--- src/rtl/light_monitor.sv ---
// Receive-side checker for the two-road lamp interface: registers the six lamps, decodes a
// phase code and keeps sticky lamp/sequence/timing faults plus a saturating event counter.
module light_monitor #(
  parameter int T_G1 = 40,
  parameter int T_Y1 = 5,
  parameter int T_G2 = 30,
  parameter int T_Y2 = 5,
  parameter int CW   = 8
) (
  input  logic          clk1,
  input  logic          rst,
  input  logic          LR1,
  input  logic          LY1,
  input  logic          LG1,
  input  logic          LR2,
  input  logic          LY2,
  input  logic          LG2,
  input  logic          clr,
  output logic [2:0]    phase,
  output logic          fault_lamp,
  output logic          fault_seq,
  output logic          fault_time,
  output logic          fault,
  output logic [CW-1:0] err_count
);

  localparam logic [2:0]    PH_NONE = 3'd0;
  localparam logic [2:0]    PH_G1R2 = 3'd1;
  localparam logic [2:0]    PH_Y1R2 = 3'd2;
  localparam logic [2:0]    PH_R1G2 = 3'd3;
  localparam logic [2:0]    PH_R1Y2 = 3'd4;
  localparam logic [2:0]    PH_INV  = 3'd7;
  localparam logic [CW-1:0] CNT_ONE = {{(CW-1){1'b0}}, 1'b1};
  localparam logic [CW-1:0] CNT_MAX = {CW{1'b1}};

  typedef enum logic {ST_SYNC = 1'b0, ST_TRACK = 1'b1} state_t;

  function automatic logic [2:0] succ(input logic [2:0] ph);
    case (ph)
      PH_G1R2: succ = PH_Y1R2;
      PH_Y1R2: succ = PH_R1G2;
      PH_R1G2: succ = PH_R1Y2;
      PH_R1Y2: succ = PH_G1R2;
      default: succ = PH_NONE;
    endcase
  endfunction

  function automatic logic [CW-1:0] t_req(input logic [2:0] ph);
    case (ph)
      PH_G1R2: t_req = CW'(T_G1);
      PH_Y1R2: t_req = CW'(T_Y1);
      PH_R1G2: t_req = CW'(T_G2);
      PH_R1Y2: t_req = CW'(T_Y2);
      default: t_req = {CW{1'b0}};
    endcase
  endfunction

  function automatic logic is_legal(input logic [2:0] ph);
    case (ph)
      PH_G1R2, PH_Y1R2, PH_R1G2, PH_R1Y2: is_legal = 1'b1;
      default:                            is_legal = 1'b0;
    endcase
  endfunction

  logic [5:0]    lamps_r;
  logic          lamps_vld_r;
  logic [2:0]    phase_now_s;
  logic [2:0]    phase_r;
  logic [CW-1:0] dur_r;
  state_t        state_r;
  state_t        state_nxt_s;
  logic          transition_s;
  logic          lamp_ev_s;
  logic          seq_ev_s;
  logic          time_ev_s;
  logic          fault_lamp_r;
  logic          fault_seq_r;
  logic          fault_time_r;
  logic          fault_r;
  logic [CW-1:0] err_count_r;
  logic          fault_lamp_nxt_s;
  logic          fault_seq_nxt_s;
  logic          fault_time_nxt_s;
  logic [CW-1:0] err_count_base_s;
  logic [CW-1:0] err_count_nxt_s;

  // Stage 1: lamp capture; valid flag keeps stage 2 idle until real lamp data is held
  always_ff @(posedge clk1 or negedge rst) begin
    if (!rst) begin
      lamps_r     <= 6'b000000;
      lamps_vld_r <= 1'b0;
    end else begin
      lamps_r     <= {LR1, LY1, LG1, LR2, LY2, LG2};
      lamps_vld_r <= 1'b1;
    end
  end

  // Lamp pattern to phase code
  always_comb begin
    case (lamps_r)
      6'b001_100: phase_now_s = PH_G1R2;
      6'b010_100: phase_now_s = PH_Y1R2;
      6'b100_001: phase_now_s = PH_R1G2;
      6'b100_010: phase_now_s = PH_R1Y2;
      default:    phase_now_s = PH_INV;
    endcase
  end

  assign transition_s = lamps_vld_r && (phase_now_s != phase_r);

  // Stage 2: phase register and saturating duration counter
  always_ff @(posedge clk1 or negedge rst) begin
    if (!rst) begin
      phase_r <= PH_NONE;
      dur_r   <= {CW{1'b0}};
    end else if (lamps_vld_r) begin
      phase_r <= phase_now_s;
      if (transition_s) begin
        dur_r <= CNT_ONE;
      end else if (dur_r != CNT_MAX) begin
        dur_r <= dur_r + CNT_ONE;
      end
    end
  end

  // FSM state register
  always_ff @(posedge clk1 or negedge rst) begin
    if (!rst) begin
      state_r <= ST_SYNC;
    end else begin
      state_r <= state_nxt_s;
    end
  end

  // FSM next state: INVALID resynchronises, leaving a legal phase starts tracking
  always_comb begin
    state_nxt_s = state_r;
    if (transition_s) begin
      if (phase_now_s == PH_INV) begin
        state_nxt_s = ST_SYNC;
      end else if (is_legal(phase_r)) begin
        state_nxt_s = ST_TRACK;
      end else begin
        state_nxt_s = state_r;
      end
    end else begin
      state_nxt_s = state_r;
    end
  end

  // FSM outputs: fault events; duration is only trusted once tracking
  always_comb begin
    lamp_ev_s = transition_s && (phase_now_s == PH_INV);
    seq_ev_s  = 1'b0;
    time_ev_s = 1'b0;
    if (transition_s && (phase_now_s != PH_INV) && is_legal(phase_r)) begin
      seq_ev_s  = (phase_now_s != succ(phase_r));
      time_ev_s = (state_r == ST_TRACK) && (dur_r != t_req(phase_r));
    end else begin
      seq_ev_s  = 1'b0;
      time_ev_s = 1'b0;
    end
  end

  // clr wipes the old state but events of the same cycle still land
  always_comb begin
    fault_lamp_nxt_s = (clr ? 1'b0 : fault_lamp_r) | lamp_ev_s;
    fault_seq_nxt_s  = (clr ? 1'b0 : fault_seq_r)  | seq_ev_s;
    fault_time_nxt_s = (clr ? 1'b0 : fault_time_r) | time_ev_s;
    err_count_base_s = clr ? {CW{1'b0}} : err_count_r;
    if ((lamp_ev_s || seq_ev_s || time_ev_s) && (err_count_base_s != CNT_MAX)) begin
      err_count_nxt_s = err_count_base_s + CNT_ONE;
    end else begin
      err_count_nxt_s = err_count_base_s;
    end
  end

  // Sticky flags, summary fault and event counter
  always_ff @(posedge clk1 or negedge rst) begin
    if (!rst) begin
      fault_lamp_r <= 1'b0;
      fault_seq_r  <= 1'b0;
      fault_time_r <= 1'b0;
      fault_r      <= 1'b0;
      err_count_r  <= {CW{1'b0}};
    end else begin
      fault_lamp_r <= fault_lamp_nxt_s;
      fault_seq_r  <= fault_seq_nxt_s;
      fault_time_r <= fault_time_nxt_s;
      fault_r      <= fault_lamp_nxt_s | fault_seq_nxt_s | fault_time_nxt_s;
      err_count_r  <= err_count_nxt_s;
    end
  end

  assign phase      = phase_r;
  assign fault_lamp = fault_lamp_r;
  assign fault_seq  = fault_seq_r;
  assign fault_time = fault_time_r;
  assign fault      = fault_r;
  assign err_count  = err_count_r;

endmodule
--- config.mk ---
export PLATFORM = ihp-sg13g2
export DESIGN_NAME = light_monitor
export DESIGN_NICKNAME = d
export VERILOG_FILES = /design/src/rtl/light_monitor.sv
export SDC_FILE = /design/constraint.sdc
export NUM_CORES = 1
export LEC_CHECK = 0
export ABC_AREA = 1
export BUFFER_PORTS_ARGS = -buffer_cell sg13g2_buf_1
export CORE_MARGIN = 25
export CORE_UTILIZATION = 61
export DETAILED_ROUTE_END_ITERATION = 16
export PLACE_DENSITY = 0.84
export REMOVE_ABC_BUFFERS = 1
export SYNTH_ARGS = -nofsm -noshare
export SYNTH_HDL_FRONTEND = slang
export SYNTH_SLANG_ARGS = --single-unit
--- constraint.sdc ---
create_clock -name clk1 -period 3.6 [get_ports clk1]
set_clock_uncertainty 0.2 [all_clocks]
set_input_delay 0.54 -clock clk1 [delete_from_list [all_inputs] [get_ports clk1]]
set_output_delay 0.54 -clock clk1 [all_outputs]
set_load 0.03 [all_outputs]
==> impl_metrics.json, run 1 <==
{
  "grt_pass1_wl_mm": 7.66,
  "drt_pass1_iterations": 4,
  "max-slew-margin-rel_pct": 89.9,
  "hold_viol_final": 0,
  "worst_r2r_startpoint": "lamps_r[0]",
  "finalPower_mw": 0.708,
  "reg2reg_depth": 17,
  "netlist_instances": 186,
  "max_stage_delay_ns": 0.22,
  "path_class": "reg2reg",
  "r2r_end": "err_count[7]",
  "finalNetCount": 233,
  "hold_depth": 2,
  "drt-total-wl_mm": 4.63,
  "grt_max_degree": 9,
  "cpMostUsedCell": "nand2_2",
  "power_density_mw_per_mm2": 224,
  "synth_comb_area_leader": "simple AND/OR/NAND/NOR gates",
  "muxShareOfSynthArea_pct": 0,
  "synth_cell_types": 29,
  "yosysSeqAreaShare_pct": 52.2,
  "final_cell_mix": "dfrbpq_1 (31), buf_1 (29), inv_1 (26)",
  "min_to": "state_r",
  "timing.fmax_ghz": 0.493,
  "start_kind": "register",
  "cts_max_level": 3,
  "worstPathMaxFanout": 4,
  "die_w_um": 119,
  "post_cts_resized": 0,
  "synth_area_per_cell_um2": 15.6,
  "avgViaCountPerCell": 5.61,
  "synth_xor_area_share_pct": 5.49,
  "initial_core_util_pct": 66.4,
  "grt.total_usage_pct": 4.94,
  "p_leak_nw": 91.0,
  "setup_violations": 0,
  "remaining_drc_errors": 0,
  "cp_top_family": "simple AND/OR/NAND/NOR gates",
  "drv_fanout": 0,
  "max-clock-path-buffers": 2,
  "vias": 1252,
  "ir_worst_vdd_mv": 4.26,
  "first_iter_violations": 62,
  "path_cells": "inv_1 > nand3_1 > nor2_2 > nor2_2 > nand2_2 > nand2_2 > nand2_2 > nand2_2 > nand2_2 > nand3_1 > nor3_2 > nor2b_1 > nand2_2 > nand4_1 > nor3_2 > nand3_1 > nand2_1",
  "tns_ns": 0,
  "clkLatencyLatePin_ns": 0.24,
  "ctsHoldBuffers": 0,
  "hold_start": "state_r",
  "diodes": 0,
  "min_period_over_period_pct": 56.4,
  "drv_cap": 0,
  "required_ns": 3.52,
  "root_buffer": "buf_2",
  "die_h_um": 119,
  "syn_to_final_growth_pct": 8.92,
  "postCtsSetupBuffers": 0,
  "place_congestion": 0.486,
  "antenna_found_initial": 0,
  "cts_made_buffers": 9,
  "dp_hpwl_mm": 3.60,
  "worstPathArrival_ns": 1.95,
  "row_count": 17,
  "critPathLaunch": "lamps_r[0]",
  "status": "finished, final reports clean",
  "io_buffers": 23,
  "drtAntennaViolNets": 0,
  "clock_sinks": 31,
  "cts_tree": "built",
  "finalMaxSlewViolations": 0,
  "grt_pass1_vias": 1247,
  "io_pins": 24,
  "hold_class": "reg2reg",
  "clk_pin_slew_ns": 0.06,
  "synth_seq_cells": 31,
  "coreArea_mm2": 0.00438,
  "drive_gt1_share_pct": 13.5,
  "r2r_slack_ns": 1.57,
  "cp_num_buf_inv": 1,
  "taps": 0,
  "slowest_stage": "nand4_1",
  "synth_compound_area_share_pct": 6.67,
  "overflow": 0,
  "worst_pin_slew_ns": 0.253,
  "dieArea_mm2": 0.0142,
  "syn_area_mm2": 0.00291,
  "synth-simple-area-share_pct": 28.5,
  "critPathCaptureType": "register",
  "yosys_warnings": 1,
  "wl_per_cell_um": 20.8,
  "rsz0062_at_grt": "no",
  "period_minus_slack_ns": 2.03,
  "layout_commonest_cell": "dfrbpq_1"
}
metrics by stage:
stage | utilization [%] | setup slack, ns | cells | hold WS [ns] | cell area [um2]
floorplan | - | 1.80 | 184 | 0.0711 | 2870
global placement | 70.3 | 1.67 | 213 | 0.0819 | 3080
detailed placement | 70.3 | 1.59 | 213 | 0.0902 | 3080
CTS | 72.3 | 1.56 | 223 | 0.107 | 3170
global route | 72.3 | 1.32 | 223 | 0.122 | 3170
finish | 72.3 | 1.57 | 223 | 0.105 | 3170
final cells by class:
cell class,count,area [um2]
clock buffer,9,81.6
clock inverter,1,5.44
fill,212,1210
inverter,28,161
multi-input combinational,124,1180
sequential,31,1520
tie,1,7.26
timing repair buffer,29,210
flip-flops by register name (all words and copies together) (netlist names):
| signal | cells |
|---|---|
| fault | 1 |
| state_r | 1 |
| fault_time | 1 |
| lamps_r | 6 |
| fault_lamp | 1 |
| err_count | 8 |
| dur_r | 8 |
| phase | 3 |
| lamps_vld_r | 1 |
| fault_seq | 1 |
worst max-delay path by stage:
stage	endpoint	slack, ns	cells after the start
after global placement	err_count[6]	1.67	18
after global routing	err_count[7]	1.32	17
after CTS	err_count[7]	1.56	17
after floorplan	err_count[6]	1.80	17
after detailed placement	err_count[7]	1.59	17
final	err_count[7]	1.57	17
where the power goes:
part	switching [mW]	total (mW)	internal, mW
Sequential	0.0143	0.505	0.491
Combinational	0.0483	0.0764	0.0281
Clock	0.0767	0.126	0.0497
logic make-up after synthesis:
kind of cell	count (synthesis)
compound gates	20
xor+xnor	11
flops	31
other cells	1
simple gates	93
buf+inv	30
cells in the mapped netlist:
cell | instances | share of area [%]
nand3_1 | 10 | 3.1
and2_1 | 3 | 0.94
nand3b_1 | 1 | 0.44
inv_4 | 1 | 0.37
nand2_1 | 22 | 5.5
a21oi_1 | 12 | 3.7
inv_1 | 25 | 4.7
tiehi | 1 | 0.25
nand2_2 | 9 | 3.4
nand2b_1 | 1 | 0.31
buf_4 | 1 | 0.50
nand2b_2 | 1 | 0.50
dfrbpq_1 | 31 | 52
xor2_1 | 3 | 1.5
a21o_1 | 2 | 0.87
o21ai_1 | 5 | 1.6
nor2b_2 | 1 | 0.44
inv_2 | 2 | 0.50
nor2b_1 | 6 | 1.9
a221oi_1 | 1 | 0.50
nor3_1 | 6 | 1.9
nor2_1 | 21 | 5.2
xnor2_1 | 8 | 4.0
nor4_1 | 2 | 0.75
and3_1 | 1 | 0.44
buf_8 | 1 | 0.81
nand4_1 | 2 | 0.75
nor2_2 | 5 | 1.9
nor3_2 | 2 | 1.1
metal layers:
layer   wire length [um]  GRT usage [%]
Metal4                87              0
Metal3              1940           7.47
Metal5                 0              0
Metal2              2600           13.0
tightest hold or removal path, cell delays in order, from the launching register on:
cell and delay (ns):
dfrbpq_1 0.19, inv_1 0.03, a21oi_1 0.05
Power figures use the tool's default switching activity.
==> inputs of run 2 (changes only) <==
--- a/config.mk
+++ b/config.mk
@@ -8,9 +8,9 @@
 export ABC_AREA = 1
 export BUFFER_PORTS_ARGS = -buffer_cell sg13g2_buf_1
 export CORE_MARGIN = 25
-export CORE_UTILIZATION = 61
+export CORE_UTILIZATION = 57
 export DETAILED_ROUTE_END_ITERATION = 16
-export PLACE_DENSITY = 0.84
+export PLACE_DENSITY = 0.79
 export REMOVE_ABC_BUFFERS = 1
 export SYNTH_ARGS = -nofsm -noshare
 export SYNTH_HDL_FRONTEND = slang
==> constraint.sdc (replaced) <==
create_clock -name clk1 -period 1.95 [get_ports clk1]
set_clock_uncertainty 0.2 [all_clocks]
set_input_delay 0.2925 -clock clk1 [delete_from_list [all_inputs] [get_ports clk1]]
set_output_delay 0.2925 -clock clk1 [all_outputs]
set_load 0.03 [all_outputs]
==> impl_metrics.json, run 2 (synthesis gave the netlist of run 1 again) <==
{
  "wl_per_cell_um": 20.7,
  "avgViaCountPerCell": 5.59,
  "clockPowerShare_pct": 22.2,
  "period_minus_slack_ns": 1.98,
  "first_iter_violations": 61,
  "dieArea_mm2": 0.0147,
  "hold_start": "state_r",
  "tns_ns": -0.126,
  "dp_hpwl_mm": 3.74,
  "die_h_um": 121,
  "finalMaxSlewViolations": 0,
  "vias": 1336,
  "taps": 0,
  "worstPathArrival_ns": 1.88,
  "post-route-util_pct": 71.1,
  "violations": "setup timing",
  "rsz0062_at_grt": "yes",
  "status": "complete, but fails checks",
  "clkLatencyLatePin_ns": 0.22,
  "clock_sinks": 31,
  "grt_pass1_vias": 1346,
  "worst_pin_slew_ns": 0.246,
  "finalPower_mw": 1.41,
  "multiInputGateArea_mm2": 0.00119,
  "switching_power_mw": 0.263,
  "instances_no_fill": 239,
  "die_w_um": 121,
  "max-clock-path-buffers": 2,
  "final.setup.worst_slack_ns": -0.0343,
  "min_to": "state_r",
  "layout_commonest_cell": "buf_1",
  "drive_gt1_share_pct": 16.3,
  "root_buffer": "buf_4",
  "grt.total_usage_pct": 5.21,
  "final_cell_mix": "buf_1 (37), dfrbpq_1 (28), inv_1 (25)",
  "hold_depth": 2,
  "antenna_found_initial": 0,
  "row_count": 18,
  "drv_fanout": 0,
  "hold_class": "reg2reg",
  "io_pins": 24,
  "required_ns": 1.85,
  "power_density_mw_per_mm2": 412,
  "switching_share_pct": 18.7,
  "post-place-cells": 216,
  "coreArea_mm2": 0.00480,
  "path_class": "reg2reg",
  "power_frac_seq_pct": 66.6,
  "internal-power_mw": 1.14,
  "pre_cts_ws_ns": -0.0789,
  "cts_max_level": 3,
  "r2r_end": "err_count[6]",
  "drt-total-wl_mm": 4.95,
  "grt_max_degree": 9,
  "max-slew-margin-rel_pct": 90.2,
  "regArea_mm2": 0.00152,
  "drv_cap": 0,
  "hold_viol_final": 0,
  "min_period_over_period_pct": 102,
  "syn_to_final_growth_pct": 17.4,
  "drtAntennaViolNets": 0,
  "remaining_drc_errors": 0,
  "place_congestion": 0.487,
  "filler_cell_count": 224,
  "critPathCaptureType": "register",
  "drt_pass1_iterations": 4,
  "diodes": 0,
  "grt_pass1_wl_mm": 7.99,
  "cts_made_buffers": 9,
  "ir_worst_vdd_mv": 4.55,
  "initial_core_util_pct": 60.6,
  "pwr-share-comb_pct": 11.2,
  "finalNetCount": 249,
  "io_buffers": 23,
  "timing.fmax_ghz": 0.504,
  "clk_pin_slew_ns": 0.04,
  "start_kind": "register",
  "p_leak_nw": 104,
  "setup_violations": 4,
  "overflow": 0,
  "cts_tree": "built",
  "reg2reg_depth": 16,
  "worst_r2r_startpoint": "lamps_r[1]",
  "r2r_slack_ns": -0.03,
  "worstPathMaxFanout": 4
}
run 2: power groups by stage:
stage | clock, mW | combinational, mW | sequential [mW]
CTS | 0.318 | 0.155 | 0.934
detailed placement | 0 | 0.146 | 0.943
global placement | 0 | 0.140 | 0.941
global route | 0.352 | 0.176 | 0.939
finish | 0.313 | 0.157 | 0.936
floorplan | 0 | 0.0825 | 0.955
run 2: what timing repair did:
action / CTS / global route
gates resized for setup: 0 / 7
hold endpoints to repair: 6 / 0
setup endpoints to repair: 4 / 6
hold buffers: 6 / 0
setup buffers: 1 / 6
pin swaps: 0 / 5
run 2: area by class of cell:
| cell class | count | area share (%) |
|---|---|---|
| clock buffer | 9 | 3.83 |
| clock inverter | 1 | 0.159 |
| tie | 1 | 0.213 |
| multi-input combinational | 124 | 35.0 |
| sequential | 31 | 44.6 |
| inverter | 28 | 4.78 |
| timing repair buffer | 45 | 11.4 |
run 2: metal layers:
layer / vias up / GRT usage (%) / wire length (um)
Metal1: 720 / - / -
Metal5: - / 0 / 0
Metal2: 588 / 13.5 / 2670
Metal3: 28 / 8.01 / 2120
Metal4: 0 / 0 / 162
run 2: how the worst max path moves through the flow:
| stage | from | end | slack [ns] | depth (start not counted) |
|---|---|---|---|---|
| global route | lamps_r[1] | err_count[7] | -0.20 | 16 |
| detailed placement | lamps_r[0] | err_count[6] | -0.08 | 17 |
| CTS | lamps_r[0] | err_count[5] | 0.006 | 17 |
| finish | lamps_r[1] | err_count[6] | -0.03 | 16 |
| global placement | lamps_r[5] | err_count[6] | 0.04 | 18 |
| floorplan | lamps_r[1] | err_count[6] | 0.15 | 17 |
run 2: critical path, stage by stage, from the launching register on:
cell and delay (ns):
dfrbpq_2 0.19, inv_4 0.03, nand3_1 0.13, nor2_2 0.08, nand2b_2 0.11, xnor2_1 0.10, nor2_2 0.05, nand2_2 0.04
nand3_1 0.16, nor3_2 0.14, nor2b_1 0.06, nand2_2 0.04, nand4_1 0.09, buf_4 0.11, nor3_2 0.15, nand3_1 0.10
nand2_1 0.05
run 2: through the flow:
| step | instance area, um2 | hold slack (ns) |
|---|---|---|
| final | 3410 | 0.102 |
| after global routing | 3410 | 0.126 |
| after CTS | 3350 | 0.105 |
| after detailed placement | 3100 | 0.0929 |
| after global placement | 3100 | 0.0862 |
| after floorplan | 2870 | 0.0711 |
==> inputs of run 3 (changes only) <==
--- a/config.mk
+++ b/config.mk
@@ -5,10 +5,11 @@
 export SDC_FILE = /design/constraint.sdc
 export NUM_CORES = 1
 export LEC_CHECK = 0
-export ABC_AREA = 1
+export ABC_AREA = 0
 export BUFFER_PORTS_ARGS = -buffer_cell sg13g2_buf_1
 export CORE_MARGIN = 25
 export CORE_UTILIZATION = 57
+export CTS_CLUSTER_SIZE = 4
 export DETAILED_ROUTE_END_ITERATION = 16
 export PLACE_DENSITY = 0.79
 export REMOVE_ABC_BUFFERS = 1
==> impl_metrics.json, run 3 <==
{
  "root_buffer": "buf_4",
  "tns_ns": 0,
  "yosys_warnings": 1,
  "die_w_um": 124,
  "diodes": 0,
  "die_h_um": 124,
  "min_period_over_period_pct": 96.3,
  "syn_area_mm2": 0.00314,
  "synth_cell_types": 36,
  "grt_pass1_wl_mm": 8.92,
  "grt_max_degree": 9,
  "p_leak_nw": 124,
  "yosysTopAreaCellShare_pct": 48.4,
  "timing.fmax_ghz": 0.533,
  "finalMaxSlewViolations": 0,
  "syn_to_final_growth_pct": 14.6,
  "required_ns": 1.85,
  "cts_made_buffers": 9,
  "synth_ff_type": "dfrbpq_1",
  "filler_cell_count": 249,
  "grt.total_usage_pct": 5.15,
  "hold_class": "reg2reg",
  "cts_max_level": 3,
  "synth_top_cell_by_area": "dfrbpq_1",
  "netlist_instances": 194,
  "rsz0062_at_grt": "yes",
  "dp_hpwl_mm": 4.23,
  "path_class": "reg2reg",
  "fin_area_mm2": 0.00359,
  "drv_cap": 0,
  "drtAntennaViolNets": 0,
  "remaining_drc_errors": 0,
  "worstPathArrival_ns": 1.78,
  "clk_pin_slew_ns": 0.04,
  "drive_gt1_share_pct": 9.50,
  "drt_pass1_iterations": 4,
  "yosys.cell_count.top_type": "dfrbpq_1",
  "drt-total-wl_mm": 5.51,
  "post-place-cells": 221,
  "max-clock-path-buffers": 2,
  "clock_sinks": 31,
  "yosysSeqAreaShare_pct": 48.4,
  "period_minus_slack_ns": 1.88,
  "ys_top_cells_by_area": "dfrbpq_1 (48%), nor2_1 (4.6%), o21ai_1 (4.1%)",
  "layout_commonest_cell": "buf_1",
  "cts_tree": "built",
  "finalPower_mw": 1.45,
  "wl_per_cell_um": 22.8,
  "critPathCaptureType": "register",
  "status": "finished, final reports clean",
  "placed_area_mm2": 0.00331,
  "ir_worst_vdd_mv": 2.21,
  "whs_ns": 0.104,
  "finalNetCount": 252,
  "first_iter_violations": 87,
  "worstPathMaxFanout": 7,
  "clkLatencyLatePin_ns": 0.22,
  "netlist_top_cells_count": "dfrbpq_1 (31), nor2_1 (20), inv_1 (14), nand2_1 (14), o21ai_1 (14)",
  "antenna_found_initial": 0,
  "vias": 1508,
  "initial_core_util_pct": 59.4,
  "row_count": 19,
  "synth_seq_cells": 31,
  "io_buffers": 23,
  "coreArea_mm2": 0.00527,
  "grt_pass1_vias": 1456,
  "overflow": 0,
  "r2r_slack_ns": 0.07,
  "final.setup.worst_slack_ns": 0.0723,
  "instances_no_fill": 242,
  "power_density_mw_per_mm2": 405,
  "avgViaCountPerCell": 6.23,
  "final_cell_mix": "buf_1 (37), dfrbpq_1 (30), nor2_1 (20)",
  "dieArea_mm2": 0.0154,
  "hold_viol_final": 0,
  "drv_fanout": 0,
  "taps": 0,
  "post-route-util_pct": 68.1,
  "place_congestion": 0.475,
  "setup_violations": 0,
  "io_pins": 24,
  "max-slew-margin-rel_pct": 89.3,
  "synth_area_per_cell_um2": 16.2,
  "pre_cts_ws_ns": 0.0679,
  "worst_pin_slew_ns": 0.267,
  "start_kind": "register"
}
run 3: cell count changes in the layout (fill, tap and decap cells not counted), moves of 4 or more:
cell / previous run / this run
a22oi_1: 0 / 4
inv_1: 25 / 15
mux2_1: 0 / 4
nand2_1: 21 / 13
nand2_2: 10 / 1
nor2_2: 7 / 2
o21ai_1: 5 / 14
run 3: what timing repair did:
item | CTS | global route
hold buffers | 6 | 0
setup buffers | 0 | 5
resized for setup | 0 | 2
endpoints found under the setup margin | 0 | 5
hold endpoints to repair | 6 | 0
run 3: worst paths after layout:
check,endpoint,cells after the start,from
max,err_count[2],8,lamps_r[3]
min,state_r,2,state_r
max reg2reg,err_count[2],8,lamps_r[3]
min reg2reg,state_r,2,state_r
max in group asynchronous,lamps_r[4],2,rst
min in group asynchronous,err_count[3],1,rst
run 3: kinds of logic (layout without fill, tap and decap cells):
| family | after synthesis | after routing | share of synthesized area, % |
|---|---|---|---|
| other cells | 1 | 1 | 0.231 |
| flops | 31 | 31 | 48.4 |
| mux | 4 | 4 | 2.31 |
| buf+inv | 20 | 68 | 4.34 |
| xor+xnor | 11 | 11 | 5.09 |
| compound gates | 34 | 34 | 11.0 |
| simple gates | 93 | 93 | 28.6 |
run 3: worst max-delay path: stages, from the launching register on:
cell	delay (ns)
dfrbpq_1	0.21
nor2_1	0.12
a22oi_1	0.15
nor2_2	0.12
mux2_1	0.20
a221oi_1	0.22
nor2_2	0.14
nor4_1	0.21
mux2_1	0.20
run 3: final cells by class:
type                    instances  area [um2]  area share [%]
flip-flops and latches         31        1520            42.3
multi-input cells             142        1480            41.1
repair buffers                 44         376            10.5
clock buffers                   9         131            3.64
inverters                      14        76.2            2.12
tie cells                       1        7.26           0.202
clock inverters                 1        5.44           0.152
run 3: power breakdown:
part | internal, mW | total (mW) | switching, mW
clock | 0.170 | 0.311 | 0.141
combinational | 0.0731 | 0.172 | 0.0988
sequential | 0.923 | 0.972 | 0.0488
total | 1.17 | 1.45 | 0.289
run 3: metal layers:
metal / wire length, um / GRT usage [%] / vias to the layer above
Metal4: 62 / 0 / 0
Metal2: 3130 / 13.8 / 691
Metal5: 0 / 0 / -
Metal3: 2310 / 7.55 / 22
Metal1: - / - / 795
